File: src/rtl/gpr_wb_arbiter_pkg.sv
// Shared types for the GPR write-port arbiter: register geometry, the
// buffered writeback entry, and the port-select encoding.
package gpr_wb_arbiter_pkg;

  localparam int GPR_NUM     = 32;
  localparam int GPR_ID_BITS = $clog2(GPR_NUM);
  localparam int GPR_BITS    = 32;

  typedef logic [GPR_ID_BITS-1:0] gpr_id_t;
  typedef logic [GPR_BITS-1:0]    gpr_val_t;

  typedef struct packed {
    gpr_id_t  id;
    gpr_val_t val;
  } wb_entry;

  typedef enum logic {
    WB_PORT_A = 1'b0,
    WB_PORT_B = 1'b1
  } wb_port_e;

endpackage

File: src/rtl/wb_fifo.sv
// Small circular FIFO of writeback entries; also exposes every slot's
// valid bit and destination id so the owner can do a pending-write lookup.
module wb_fifo
  import gpr_wb_arbiter_pkg::*;
#(
  parameter int DEPTH = 2
) (
  input  logic                  clk,
  input  logic                  rst_n,
  input  logic                  push,
  input  wb_entry               push_data,
  input  logic                  pop,
  output wb_entry               head,
  output logic                  full,
  output logic                  empty,
  output logic [DEPTH-1:0]      ent_valid,
  output gpr_id_t [DEPTH-1:0]   ent_id
);

  localparam int PW = $clog2(DEPTH);

  wb_entry         mem_q [DEPTH];
  logic [PW-1:0]   wr_ptr_q, wr_ptr_d;
  logic [PW-1:0]   rd_ptr_q, rd_ptr_d;
  logic [PW:0]     count_q, count_d;
  logic            do_push, do_pop;

  assign full    = (count_q == (PW+1)'(DEPTH));
  assign empty   = (count_q == '0);
  assign do_push = push && !full;
  assign do_pop  = pop && !empty;
  assign head    = mem_q[rd_ptr_q];

  // NOTE: every signal written in always_comb gets a default first, so no path leaves it unassigned and no latch is inferred.
  always_comb begin
    wr_ptr_d = wr_ptr_q;
    rd_ptr_d = rd_ptr_q;
    count_d  = count_q;
    if (do_push) wr_ptr_d = wr_ptr_q + 1'b1;
    if (do_pop)  rd_ptr_d = rd_ptr_q + 1'b1;
    unique case ({do_push, do_pop})
      2'b10:   count_d = count_q + 1'b1;
      2'b01:   count_d = count_q - 1'b1;
      default: count_d = count_q;
    endcase
  end

  // A slot is live when its distance from the read pointer is below the count.
  always_comb begin
    ent_valid = '0;
    ent_id    = '0;
    for (int i = 0; i < DEPTH; i++) begin
      logic [PW-1:0] offset;
      offset       = PW'(i) - rd_ptr_q;
      ent_valid[i] = ({1'b0, offset} < count_q);
      ent_id[i]    = mem_q[i].id;
    end
  end

  // NOTE: state flops use non-blocking assignments so every flop samples pre-edge values.
  always_ff @(posedge clk or negedge rst_n) begin
    if (!rst_n) begin
      wr_ptr_q <= '0;
      rd_ptr_q <= '0;
      count_q  <= '0;
    end else begin
      wr_ptr_q <= wr_ptr_d;
      rd_ptr_q <= rd_ptr_d;
      count_q  <= count_d;
    end
  end

  // NOTE: storage is deliberately not reset; slot contents are meaningless until count_q covers them.
  always_ff @(posedge clk) begin
    if (do_push) mem_q[wr_ptr_q] <= push_data;
  end

endmodule

File: src/rtl/gpr_wb_arbiter.sv
// Two-producer writeback arbiter for the single GPR write port, with
// per-register pending-write lookup for the issue stage and a sticky conflict flag.
module gpr_wb_arbiter
  import gpr_wb_arbiter_pkg::*;
#(
  parameter int DEPTH = 2
) (
  input  logic     clk,
  input  logic     rst_n,
  input  logic     a_valid,
  output logic     a_ready,
  input  gpr_id_t  a_id,
  input  gpr_val_t a_val,
  input  logic     b_valid,
  output logic     b_ready,
  input  gpr_id_t  b_id,
  input  gpr_val_t b_val,
  output logic     we,
  output gpr_id_t  write_id,
  output gpr_val_t write_val,
  input  gpr_id_t  rs1_id,
  input  gpr_id_t  rs2_id,
  output logic     rs1_busy,
  output logic     rs2_busy,
  output logic     conflict
);

  wb_entry              a_head, b_head, a_in, b_in;
  logic                 a_full, a_empty, b_full, b_empty;
  logic [DEPTH-1:0]     a_ent_valid, b_ent_valid;
  gpr_id_t [DEPTH-1:0]  a_ent_id, b_ent_id;
  logic                 a_push, b_push, grant_a, grant_b;

  logic     we_q, we_d;
  gpr_id_t  write_id_q, write_id_d;
  gpr_val_t write_val_q, write_val_d;
  wb_port_e last_grant_q, last_grant_d;
  logic     conflict_q, conflict_d;

  assign a_ready = !a_full;
  assign b_ready = !b_full;
  // x0 writes complete the handshake but are dropped here.
  assign a_push  = a_valid && a_ready && (a_id != '0);
  assign b_push  = b_valid && b_ready && (b_id != '0);
  assign a_in    = '{id: a_id, val: a_val};
  assign b_in    = '{id: b_id, val: b_val};

  wb_fifo #(.DEPTH(DEPTH)) u_fifo_a (
    .clk, .rst_n, .push(a_push), .push_data(a_in), .pop(grant_a), .head(a_head),
    .full(a_full), .empty(a_empty), .ent_valid(a_ent_valid), .ent_id(a_ent_id)
  );

  wb_fifo #(.DEPTH(DEPTH)) u_fifo_b (
    .clk, .rst_n, .push(b_push), .push_data(b_in), .pop(grant_b), .head(b_head),
    .full(b_full), .empty(b_empty), .ent_valid(b_ent_valid), .ent_id(b_ent_id)
  );

  function automatic logic pending(input gpr_id_t id);
    logic hit;
    hit = we_q && (write_id_q == id);
    for (int i = 0; i < DEPTH; i++) begin
      hit |= a_ent_valid[i] && (a_ent_id[i] == id);
      hit |= b_ent_valid[i] && (b_ent_id[i] == id);
    end
    return (id != '0) && hit;
  endfunction

  always_comb begin
    grant_a      = !a_empty && (b_empty || last_grant_q == WB_PORT_B);
    grant_b      = !b_empty && !grant_a;
    we_d         = grant_a || grant_b;
    write_id_d   = write_id_q;
    write_val_d  = write_val_q;
    last_grant_d = last_grant_q;
    if (grant_a) begin
      write_id_d   = a_head.id;
      write_val_d  = a_head.val;
      last_grant_d = WB_PORT_A;
    end else if (grant_b) begin
      write_id_d   = b_head.id;
      write_val_d  = b_head.val;
      last_grant_d = WB_PORT_B;
    end
  end

  // Both ports accepting the same id on one edge is also a double-pending write.
  always_comb begin
    rs1_busy   = pending(rs1_id);
    rs2_busy   = pending(rs2_id);
    conflict_d = conflict_q
               || (a_push && pending(a_id))
               || (b_push && pending(b_id))
               || (a_push && b_push && (a_id == b_id));
  end

  always_ff @(posedge clk or negedge rst_n) begin
    if (!rst_n) begin
      we_q         <= 1'b0;
      write_id_q   <= '0;
      write_val_q  <= '0;
      last_grant_q <= WB_PORT_B;
      conflict_q   <= 1'b0;
    end else begin
      we_q         <= we_d;
      write_id_q   <= write_id_d;
      write_val_q  <= write_val_d;
      last_grant_q <= last_grant_d;
      conflict_q   <= conflict_d;
    end
  end

  assign we        = we_q;
  assign write_id  = write_id_q;
  assign write_val = write_val_q;
  assign conflict  = conflict_q;

endmodule
File: config.mk
export PLATFORM = asap7
export DESIGN_NAME = gpr_wb_arbiter
export DESIGN_NICKNAME = d
export VERILOG_FILES = /design/src/rtl/gpr_wb_arbiter_pkg.sv /design/src/rtl/wb_fifo.sv /design/src/rtl/gpr_wb_arbiter.sv
export SDC_FILE = /design/constraint.sdc
export NUM_CORES = 1
export LEC_CHECK = 0
export BUFFER_PORTS_ARGS = -buffer_cell BUFx2_ASAP7_75t_R
export CAP_MARGIN = 20
export CORE_AREA = 0.8 0.8 23.6 23.8
export CORNER = TC
export CTS_CLUSTER_SIZE = 8
export DETAILED_ROUTE_END_ITERATION = 10
export DIE_AREA = 0 0 24.4 24.6
export SYNTH_ARGS = -nofsm -noshare
export SYNTH_HDL_FRONTEND = slang
export SYNTH_HIERARCHICAL = 1
export SYNTH_MINIMUM_KEEP_SIZE = 0
export SYNTH_SLANG_ARGS = --single-unit
File: constraint.sdc
# times in ps, capacitances in fF
create_clock -name clk -period 337 [get_ports clk]
set_input_delay 16.85 -clock clk [delete_from_list [all_inputs] [get_ports clk]]
set_output_delay 16.85 -clock clk [all_outputs]
set_load 2 [all_outputs]
==> results.txt, run 1 <==
Total vias in the final route -> 11000
Main combinational cell family by area after synthesis -> compound AO/OA/AOI/OAI gates
Reg2reg path depth -> 9
Seq/Total Area, Yosys -> 39.9%
Mapped cell area -> 154 um^2
Worst setup EP type -> primary output
CTS clock-pin slew for the worst setup and hold paths -> 14 ps
Hold WC Path Type -> in2reg
WL/cell -> 2.07 um
Clk buf depth -> 2
Worst path cell trace -> INVx1, OA222x2, AND2x2, OR3x1, OA21x2, BUFx3
WL M4 -> 145 um
Setup tns final -> 0 ps
Worst VDD drop -> 6530 uV
Seq cells post-synth -> 196
Hold Path Stages -> 3
CTS sink count -> 196
CTS tree -> built
Total Routing Usage GR -> 7.23%
ANT cells -> 0
Fin. Hold Viols -> 0
Share of cells above drive strength 1 -> 55.8%
Post-Syn Instances -> 1109
Fin crit period -> 331 ps
Unique masters post-synth -> 37
Ys async rst share -> 24.5%
DR iter-0 viols -> 225
Placed cell areas -> 162 um^2
Xor/xnor cell area share of the yosys netlist -> 10.1%
Fin nets -> 1617
Initial core utilization -> 29.4%
IO Count -> 131
Placed Cells -> 1384
Largest net degree at the start of global routing -> 41
Max-cap violations -> 0
Compound-Gate Fraction of Synth Area -> 23.2%
CP max FO -> 5
CTS Buf Count -> 17
Vias in the first global route -> 10600
Setup Viol. Count Final -> 0
Final core utilization -> 37.1%
Pwr dens -> 25600 mW/mm^2
Slew at the pin closest to its max-slew limit -> 155 ps
Adder-cell share of the synthesized area -> 0%
Final wirelength -> 3.55 mm
Leak -> 0.156 uW
RSZ-0062 raised after global routing -> yes
I/O Buffers -> 130
GP Congestion -> 0.566
Worst EP arrival -> 315 ps
First-pass GRT wire length -> 5.50 mm
M3 routed WL -> 1.67 mm
Antenna Nets Post-Route -> 0
Slowest Stage Delay on Critical Path -> 75 ps
Core area -> 523 um^2
Avg Inst Size Synth -> 0.139 um^2
Vias per cell -> 6.44
Die width -> 24.4 um
Clock root buffer -> BUFx8
Fin Clk Skew -> 6.58 ps
Max Fclk -> 3.02 GHz
CP Launch Type -> flop
Die height -> 24.6 um
H-tree depth -> 4
Ys Warns -> 34
Fin cells -> 1711
DIE AREA -> 600 um^2
DRC violations left -> 0
Worst Path Required -> 320 ps
Crit Path Class -> reg2out
Max-slew violations -> 0
DP HPWL -> 2.50 mm
Final Cycle Share -> 98.3%
DR pass1 iterations -> 4
Status -> complete, no violations
Worst path slowest cell -> DFFASRHQNx1
Remaining Overflow, GRT -> 0
Fin area -> 194 um^2
Headroom to the max-slew limit -> 51.6%
Post-synth top flop -> DFFHQNx1
M2 Wirelength -> 1.62 mm
Insertion delay to the later sink of the worst-skew pair -> 81 ps
Num rows -> 85
Hold Slack -> 3.47 ps
Area delta synth->final -> 26.3%
R2r setup slk -> 7 ps
Simple-Gate Fraction of Synth Area -> 17.0%
## area by class of cell
cell class | instances | area [um^2]
Tie cell | 48 | 2.10
Tap cell | 170 | 4.96
Timing Repair Buffer | 462 | 35.7
Multi-Input combinational cell | 725 | 77.5
Sequential cell | 196 | 61.4
Clock buffer | 23 | 7.06
Fill cell | 2479 | 329
Clock inverter | 8 | 1.65
Inverter | 79 | 3.86
## worst paths after layout
kind / from / end
max: write_id[3]$_DFFE_PN0P_ / rs2_busy
min: a_id[2] / u_fifo_a/mem_q[0][34]$_DFFE_PP_
max reg2reg: u_fifo_a/count_q[1]$_DFFE_PN0P_ / u_fifo_a/mem_q[1][20]$_DFFE_PP_
min reg2reg: u_fifo_b/mem_q[1][9]$_DFFE_PP_ / write_val[9]$_DFFE_PN0P_
max in group asynchronous: rst_n / last_grant_q$_DFFE_PN1P_
min in group asynchronous: rst_n / write_val[4]$_DFFE_PN0P_
## where the power goes
part / total [uW] / switching (uW) / leakage, uW / internal [uW]
Combinational: 2630 / 1190 / 0.102 / 1440
Clock: 760 / 298 / 0.0122 / 462
Sequential: 1570 / 245 / 0.0423 / 1330
Total: 4960 / 1730 / 0.156 / 3230
## per-stage QoR
| step | worst slack (ps) | total power (uW) |
|---|---|---|
| 2_1_floorplan | 13.6 | 3740 |
| 3_3_place_gp | 13.5 | 3920 |
| 3_5_place_dp | 6.85 | 3950 |
| 4_1_cts | 0.279 | 4920 |
| 5_1_grt | -3.26 | 5140 |
| 6_report | 5.65 | 4960 |
## cell usage in the layout (no fill, tap or decap), types with 2 or more instances in the layout
cell and count:
CKINVDCx5p33 2, BUFx24 3, BUFx2 371, AOI22x1 3, BUFx3 80, OA211x2 6
OAI21x1 2, AO211x2 2, AND3x1 13, TIEHIx1 48, INVx2 24, OR3x1 3
AO21x2 63, XNOR2x2 78, OR5x1 4, XOR2x2 18, BUFx4f 3, AOI21x1 66
INVx1 54, OA222x2 3, AND4x1 19, AND5x1 2, INVx3 3, OA21x2 87
AO22x1 2, AND2x2 78, BUFx6f 9, BUFx16f 16, DFFHQNx1 148, DFFASRHQNx1 48
AO21x1 62, NOR2x1 77, NAND2x1 88, OR2x2 5, AO32x1 38, OR4x1 3
## cell families after synthesis
kind of cell | after synthesis
AOI/OAI and AO/OA | 335
buffers and inverters | 185
and+or+nand+nor | 293
DFF | 196
other | 3
xor gates and xnor gates | 97
## worst max-delay path, delay by kind of cell, from the launching register on
family / cells / cell delay [ps]
simple gates: 2 / 52
flops: 1 / 75
buf+inv: 2 / 45
compound gates: 2 / 62
## layer usage
layer | vias up | part of all wire, % | GRT usage (%)
M1 | 4453 | - | -
M2 | 6038 | 45 | 18.1
M3 | 407 | 47 | 13.9
M4 | 124 | 4.1 | 1.17
M5 | 2 | 3.3 | 2.12
M6 | 0 | 0 | 0
M7 | - | 0 | 0
## cells in the mapped netlist, types with 3 or more instances
cell type	instances	area [um^2]
AO21x2	60	6.12
OA21x2	87	8.88
NOR2x1	77	6.74
BUFx4f	6	0.700
AOI21x1	66	7.70
OR2x2	5	0.437
AO21x1	65	5.69
XNOR2x2	78	12.5
INVx1	75	3.28
OR5x1	4	0.467
TIEHIx1	3	0.131
AND3x1	13	1.14
XOR2x2	18	2.89
AND2x2	78	6.82
DFFHQNx1	148	43.2
NAND2x1	88	7.70
BUFx3	17	1.49
AO32x1	38	4.43
DFFASRHQNx1	48	18.2
BUFx6f	7	1.02
BUFx12f	14	3.67
OR4x1	3	0.306
BUFx2	62	4.52
OR3x1	3	0.262
OA222x2	3	0.525
AND4x1	19	1.94
AOI22x1	3	0.437
OA211x2	6	0.700
## sequential cells by signal, summed over array words and instances, names as in the netlist
register           flops
conflict               1
last_grant_q           1
u_fifo_a/count_q       2
u_fifo_a/mem_q        74
u_fifo_a/rd_ptr_q      1
u_fifo_a/wr_ptr_q      1
u_fifo_b/count_q       2
u_fifo_b/mem_q        74
u_fifo_b/rd_ptr_q      1
u_fifo_b/wr_ptr_q      1
we                     1
write_id               5
write_val             32
## what timing repair did
action / CTS / global route
resized for setup: 24 / 9
hold buffers: 243 / 0
pin swaps: 2 / 12
setup buffers: 38 / 16
endpoints found under the hold margin: 174 / 0
endpoints found under the setup margin: 2 / 25
Power figures use the tool's default switching activity.
==> run 2: changes to the inputs <==
--- a/config.mk
+++ b/config.mk
@@ -12,6 +12,7 @@
 export CTS_CLUSTER_SIZE = 8
 export DETAILED_ROUTE_END_ITERATION = 10
 export DIE_AREA = 0 0 24.4 24.6
+export RECOVER_POWER = 100
 export SYNTH_ARGS = -nofsm -noshare
 export SYNTH_HDL_FRONTEND = slang
 export SYNTH_HIERARCHICAL = 1
==> run 2 against run 1 <==
  * Via count grew 0.15%
  * First-iteration DRC count shrank 1.8%
  * Sequential cell count is the same
  * Sequential power is essentially flat
  * Final cell count is the same
  * Worst setup slack lost 0.99 ps
  * Global-route usage is the same
  * Sequential share of layout area is essentially flat
==> results.txt, run 2 (synthesis results as in run 1) <==
Leak -> 0.155 uW
M2 Wirelength -> 1.62 mm
Final wirelength -> 3.56 mm
Filler cell count -> 2487
Worst Path Required -> 320 ps
CTS tree -> built
Pwr dens -> 25500 mW/mm^2
CP Launch Type -> flop
Headroom to the max-slew limit -> 52.4%
Area delta synth->final -> 26.2%
Initial core utilization -> 29.4%
Max-cap violations -> 0
Largest net degree at the start of global routing -> 41
Hold WC Path Type -> in2reg
Crit Path Class -> reg2out
Setup tns final -> 0 ps
Insertion delay to the later sink of the worst-skew pair -> 81 ps
Placed Cells -> 1384
Fin crit period -> 332 ps
Antenna Nets Post-Route -> 0
M3 routed WL -> 1.68 mm
Fin cells -> 1711
CP max FO -> 5
CTS sink count -> 196
Vias per cell -> 6.45
WL M4 -> 138 um
Most frequent cells in the layout -> 383 x BUFx2, 148 x DFFHQNx1, 88 x NAND2x1
Die height -> 24.6 um
Share of cells above drive strength 1 -> 55.8%
H-tree depth -> 4
DP HPWL -> 2.50 mm
Clock root buffer -> BUFx8
Die width -> 24.4 um
DRC violations left -> 0
Setup Viol. Count Final -> 0
Slew at the pin closest to its max-slew limit -> 152 ps
Num rows -> 85
Clk buf depth -> 2
DR iter-0 viols -> 221
Worst setup EP type -> primary output
Core area -> 523 um^2
Final core utilization -> 37.1%
Fin nets -> 1617
RSZ-0062 raised after global routing -> yes
Final Cycle Share -> 98.6%
I/O Buffers -> 130
Total Routing Usage GR -> 7.23%
WL/cell -> 2.08 um
DP Worst Slack -> 6.85 ps
Fin Clk Skew -> 6.83 ps
CTS clock-pin slew for the worst setup and hold paths -> 14 ps
Worst VDD drop -> 6550 uV
DIE AREA -> 600 um^2
ANT cells -> 0
Remaining Overflow, GRT -> 0
First-pass GRT wire length -> 5.50 mm
Hold Slack -> 3.59 ps
Vias in the first global route -> 10600
Max Fclk -> 3.01 GHz
GP Congestion -> 0.566
Setup ws final -> 4.66 ps
Fin. Hold Viols -> 0
Max-slew violations -> 0
Most common cell after layout, fill and taps aside -> BUFx2
IO Count -> 131
DR pass1 iterations -> 5
CTS Buf Count -> 17
Total vias in the final route -> 11000
Worst EP arrival -> 315 ps
Status -> complete, no violations
==> run 2: cell count changes in the layout (fill, tap and decap cells not counted) <==
| cell | before | now |
|---|---|---|
| BUFx4f | 3 | 4 |
| BUFx6f | 9 | 8 |
| BUFx3 | 80 | 68 |
| BUFx2 | 371 | 383 |
==> run 2: metal layers <==
metal / GRT usage (%) / share of wire (%)
M2: 18.1 / 46
M3: 13.9 / 47
M4: 1.17 / 3.9
M5: 2.12 / 3.3
M6: 0 / 0
M7: 0 / 0
==> run 2: area by class of cell <==
| type | count | area [um^2] | share of cell area (%) |
|---|---|---|---|
| Multi-Input combinational cell | 725 | 77.5 | 39.9 |
| Sequential cell | 196 | 61.4 | 31.6 |
| Timing Repair Buffer | 462 | 35.5 | 18.3 |
| Clock buffer | 23 | 7.06 | 3.64 |
| Tap cell | 170 | 4.96 | 2.56 |
| Inverter | 79 | 3.86 | 1.99 |
| Tie cell | 48 | 2.10 | 1.08 |
| Clock inverter | 8 | 1.65 | 0.849 |
==> run 2: where the power goes <==
group | leakage [uW] | switching [uW] | total, uW | internal, uW
combinational | 0.101 | 1190 | 2620 | 1440
sequential | 0.0423 | 244 | 1570 | 1330
clock | 0.0122 | 298 | 760 | 462
total | 0.155 | 1730 | 4960 | 3230
==> run 2: metrics by stage <==
stage / power [uW] / instance area (um^2)
2_1_floorplan: 3740 / 156
3_3_place_gp: 3920 / 162
3_5_place_dp: 3950 / 162
4_1_cts: 4920 / 192
5_1_grt: 5130 / 194
6_report: 4960 / 194
==> run 2: final timing paths <==
kind / start / to / slack, ps / cells past startpoint
max: write_id[3]$_DFFE_PN0P_ / rs2_busy / 5 / 6
min: a_id[2] / u_fifo_a/mem_q[0][34]$_DFFE_PP_ / 4 / 3
max reg2reg: u_fifo_a/count_q[1]$_DFFE_PN0P_ / u_fifo_a/mem_q[1][25]$_DFFE_PP_ / 7 / 9
min reg2reg: u_fifo_b/mem_q[1][22]$_DFFE_PP_ / write_val[22]$_DFFE_PN0P_ / 69 / 2
max in group asynchronous: rst_n / last_grant_q$_DFFE_PN1P_ / 238 / 5
min in group asynchronous: rst_n / write_val[25]$_DFFE_PN0P_ / 27 / 5
==> run 2: worst max-delay path: stages (launching register included) <==
cell and delay (ps):
DFFASRHQNx1 75, INVx1 26, OA222x2 37, AND2x2 21
OR3x1 31, OA21x2 25, BUFx3 19
==> run 2: what timing repair did <==
action,in CTS,in global routing
setup endpoints to repair,2,25
hold endpoints to repair,174,0
hold buffers,243,0
resized for setup,24,9
pin swaps,2,12
setup buffers,38,16
==> run 3: changes to the inputs <==
==> constraint.sdc (replaced) <==
# times in ps, capacitances in fF
create_clock -name clk -period 340 [get_ports clk]
set_input_delay 17 -clock clk [delete_from_list [all_inputs] [get_ports clk]]
set_output_delay 17 -clock clk [all_outputs]
set_load 2 [all_outputs]
==> run 3 against run 2 <==
  * First-iteration DRC count increased by 3.2%
  * Critical path depth rose by 1
  * Sequential share of layout area fell by 0.27 points
  * Register-to-register slack better by 4 ps
  * Utilization is 0.32 points higher
  * Critical endpoint is now rs1_busy
  * Highest routed layer unchanged
==> results.txt, run 3 (synthesis results as in run 1) <==
Hold Slack -> 5.11 ps
DRC violations left -> 0
Final Cycle Share -> 97.8%
Insertion delay to the later sink of the worst-skew pair -> 82 ps
Vias in the first global route -> 10600
Max-cap violations -> 0
Final wirelength -> 3.55 mm
Max Used Layer -> M5
IO Count -> 131
Critical path's top delay family -> simple AND/OR/NAND/NOR gates
Largest net degree at the start of global routing -> 43
Status -> complete, no violations
Max Fclk -> 3.01 GHz
Worst VDD drop -> 7430 uV
First-pass GRT wire length -> 5.50 mm
CTS tree -> built
M2 Wirelength -> 1.58 mm
Worst EP arrival -> 316 ps
Hold Startpoint -> a_valid
Worst r2r src -> u_fifo_b/count_q[0]$_DFFE_PN0P_
Most frequent cells in the layout -> 415 x BUFx2, 148 x DFFHQNx1, 88 x NAND2x1
Clk buf depth -> 2
Leak -> 0.156 uW
Fin cells -> 1734
WP buf/inv -> 2
Final core utilization -> 37.4%
GP Congestion -> 0.574
Worst path cell trace -> INVx2, XNOR2x2, AND4x1, AND3x1, OR4x1, OA21x2, BUFx3
Fin crit period -> 333 ps
Antenna Nets Post-Route -> 0
Slowest Stage Delay on Critical Path -> 59 ps
Fin Clk Skew -> 7.13 ps
CTS Buf Count -> 17
Remaining Overflow, GRT -> 0
Die width -> 24.4 um
M3 routed WL -> 1.65 mm
Most common cell after layout, fill and taps aside -> BUFx2
Hold WC Path Type -> in2reg
CP max FO -> 3
Worst setup EP type -> primary output
Clock root buffer -> BUFx8
Fin. Hold Viols -> 0
I/O Buffers -> 130
Core area -> 523 um^2
Share of cells above drive strength 1 -> 56.6%
CTS clock-pin slew for the worst setup and hold paths -> 15 ps
Worst Path Required -> 323 ps
Slew at the pin closest to its max-slew limit -> 171 ps
Num rows -> 85
DIE AREA -> 600 um^2
Vias per cell -> 6.44
RSZ-0062 raised after global routing -> yes
DR pass1 iterations -> 4
Crit Path Class -> reg2out
H-tree depth -> 4
CP Launch Type -> flop
Setup tns final -> 0 ps
Total vias in the final route -> 11200
DP HPWL -> 2.48 mm
Crit path launch -> u_fifo_a/mem_q[1][32]$_DFFE_PP_
ANT cells -> 0
Total Routing Usage GR -> 7.23%
CTS sink count -> 196
Initial core utilization -> 29.4%
Max-slew violations -> 0
Fin nets -> 1639
Headroom to the max-slew limit -> 46.4%
Placed Cells -> 1385
Pwr dens -> 25100 mW/mm^2
WL/cell -> 2.05 um
DR iter-0 viols -> 228
WL M4 -> 198 um
Die height -> 24.6 um
Area delta synth->final -> 27.3%
Worst path slowest cell -> DFFHQNx1
Setup Viol. Count Final -> 0
==> run 3: cell count changes in the layout (fill, tap and decap cells not counted), sizes merged <==
cell and change:
INV +3, CKINVDC +2, BUF +18
==> run 3: worst paths after layout <==
kind	to	slack, ps	cells after the start
worst max-delay path	rs1_busy	7	7
worst min-delay path	u_fifo_a/count_q[0]$_DFFE_PN0P_	5	5
worst max register to register	u_fifo_b/mem_q[1][8]$_DFFE_PP_	11	9
worst min register to register	write_val[26]$_DFFE_PN0P_	67	2
max in group asynchronous	last_grant_q$_DFFE_PN1P_	249	5
min in group asynchronous	write_val[23]$_DFFE_PN0P_	20	5
==> run 3: power breakdown <==
part	switching (uW)	internal, uW
registers	240	1310
clock network	319	398
logic	1190	1460
total	1750	3170
==> run 3: metrics by stage <==
step                setup slack, ps  power, uW  cell area, um^2
floorplan                      16.6       3700              156
global placement               14.9       3890              163
detailed placement             8.31       3910              163
CTS                           0.530       4880              194
global route                 -0.286       5090              196
finish                         7.39       4920              196
==> run 3: cell type report <==
class | instances | area (um^2)
clock buffers | 19 | 5.86
clock inverters | 13 | 2.76
fillers | 2418 | 327
inverters | 79 | 3.86
multi-input cells | 725 | 77.6
flip-flops and latches | 196 | 61.4
well taps | 170 | 4.96
tie cells | 48 | 2.10
repair buffers | 484 | 37.1
==> run 3: repair_timing <==
action	CTS	global route
hold buffers	269	0
pin swaps	0	16
setup buffers	31	17
gates resized for setup	22	12
hold endpoints to repair	172	0
setup endpoints to repair	2	16
==> run 3: per-layer routing <==
| metal | up-vias | global-route usage [%] |
|---|---|---|
| M7 | - | 0 |
| M6 | 0 | 0 |
| M5 | 0 | 2.28 |
| M4 | 124 | 1.43 |
| M3 | 467 | 13.9 |
| M2 | 6083 | 17.7 |
| M1 | 4498 | - |
==> run 3: worst reg2reg max path: cells and delay by family (launching register included) <==
kind	cells	stage delay, ps
AO/OA/AOI/OAI	2	64
buffers and inverters	4	102
flip-flops	1	60
AND/OR/NAND/NOR	3	91
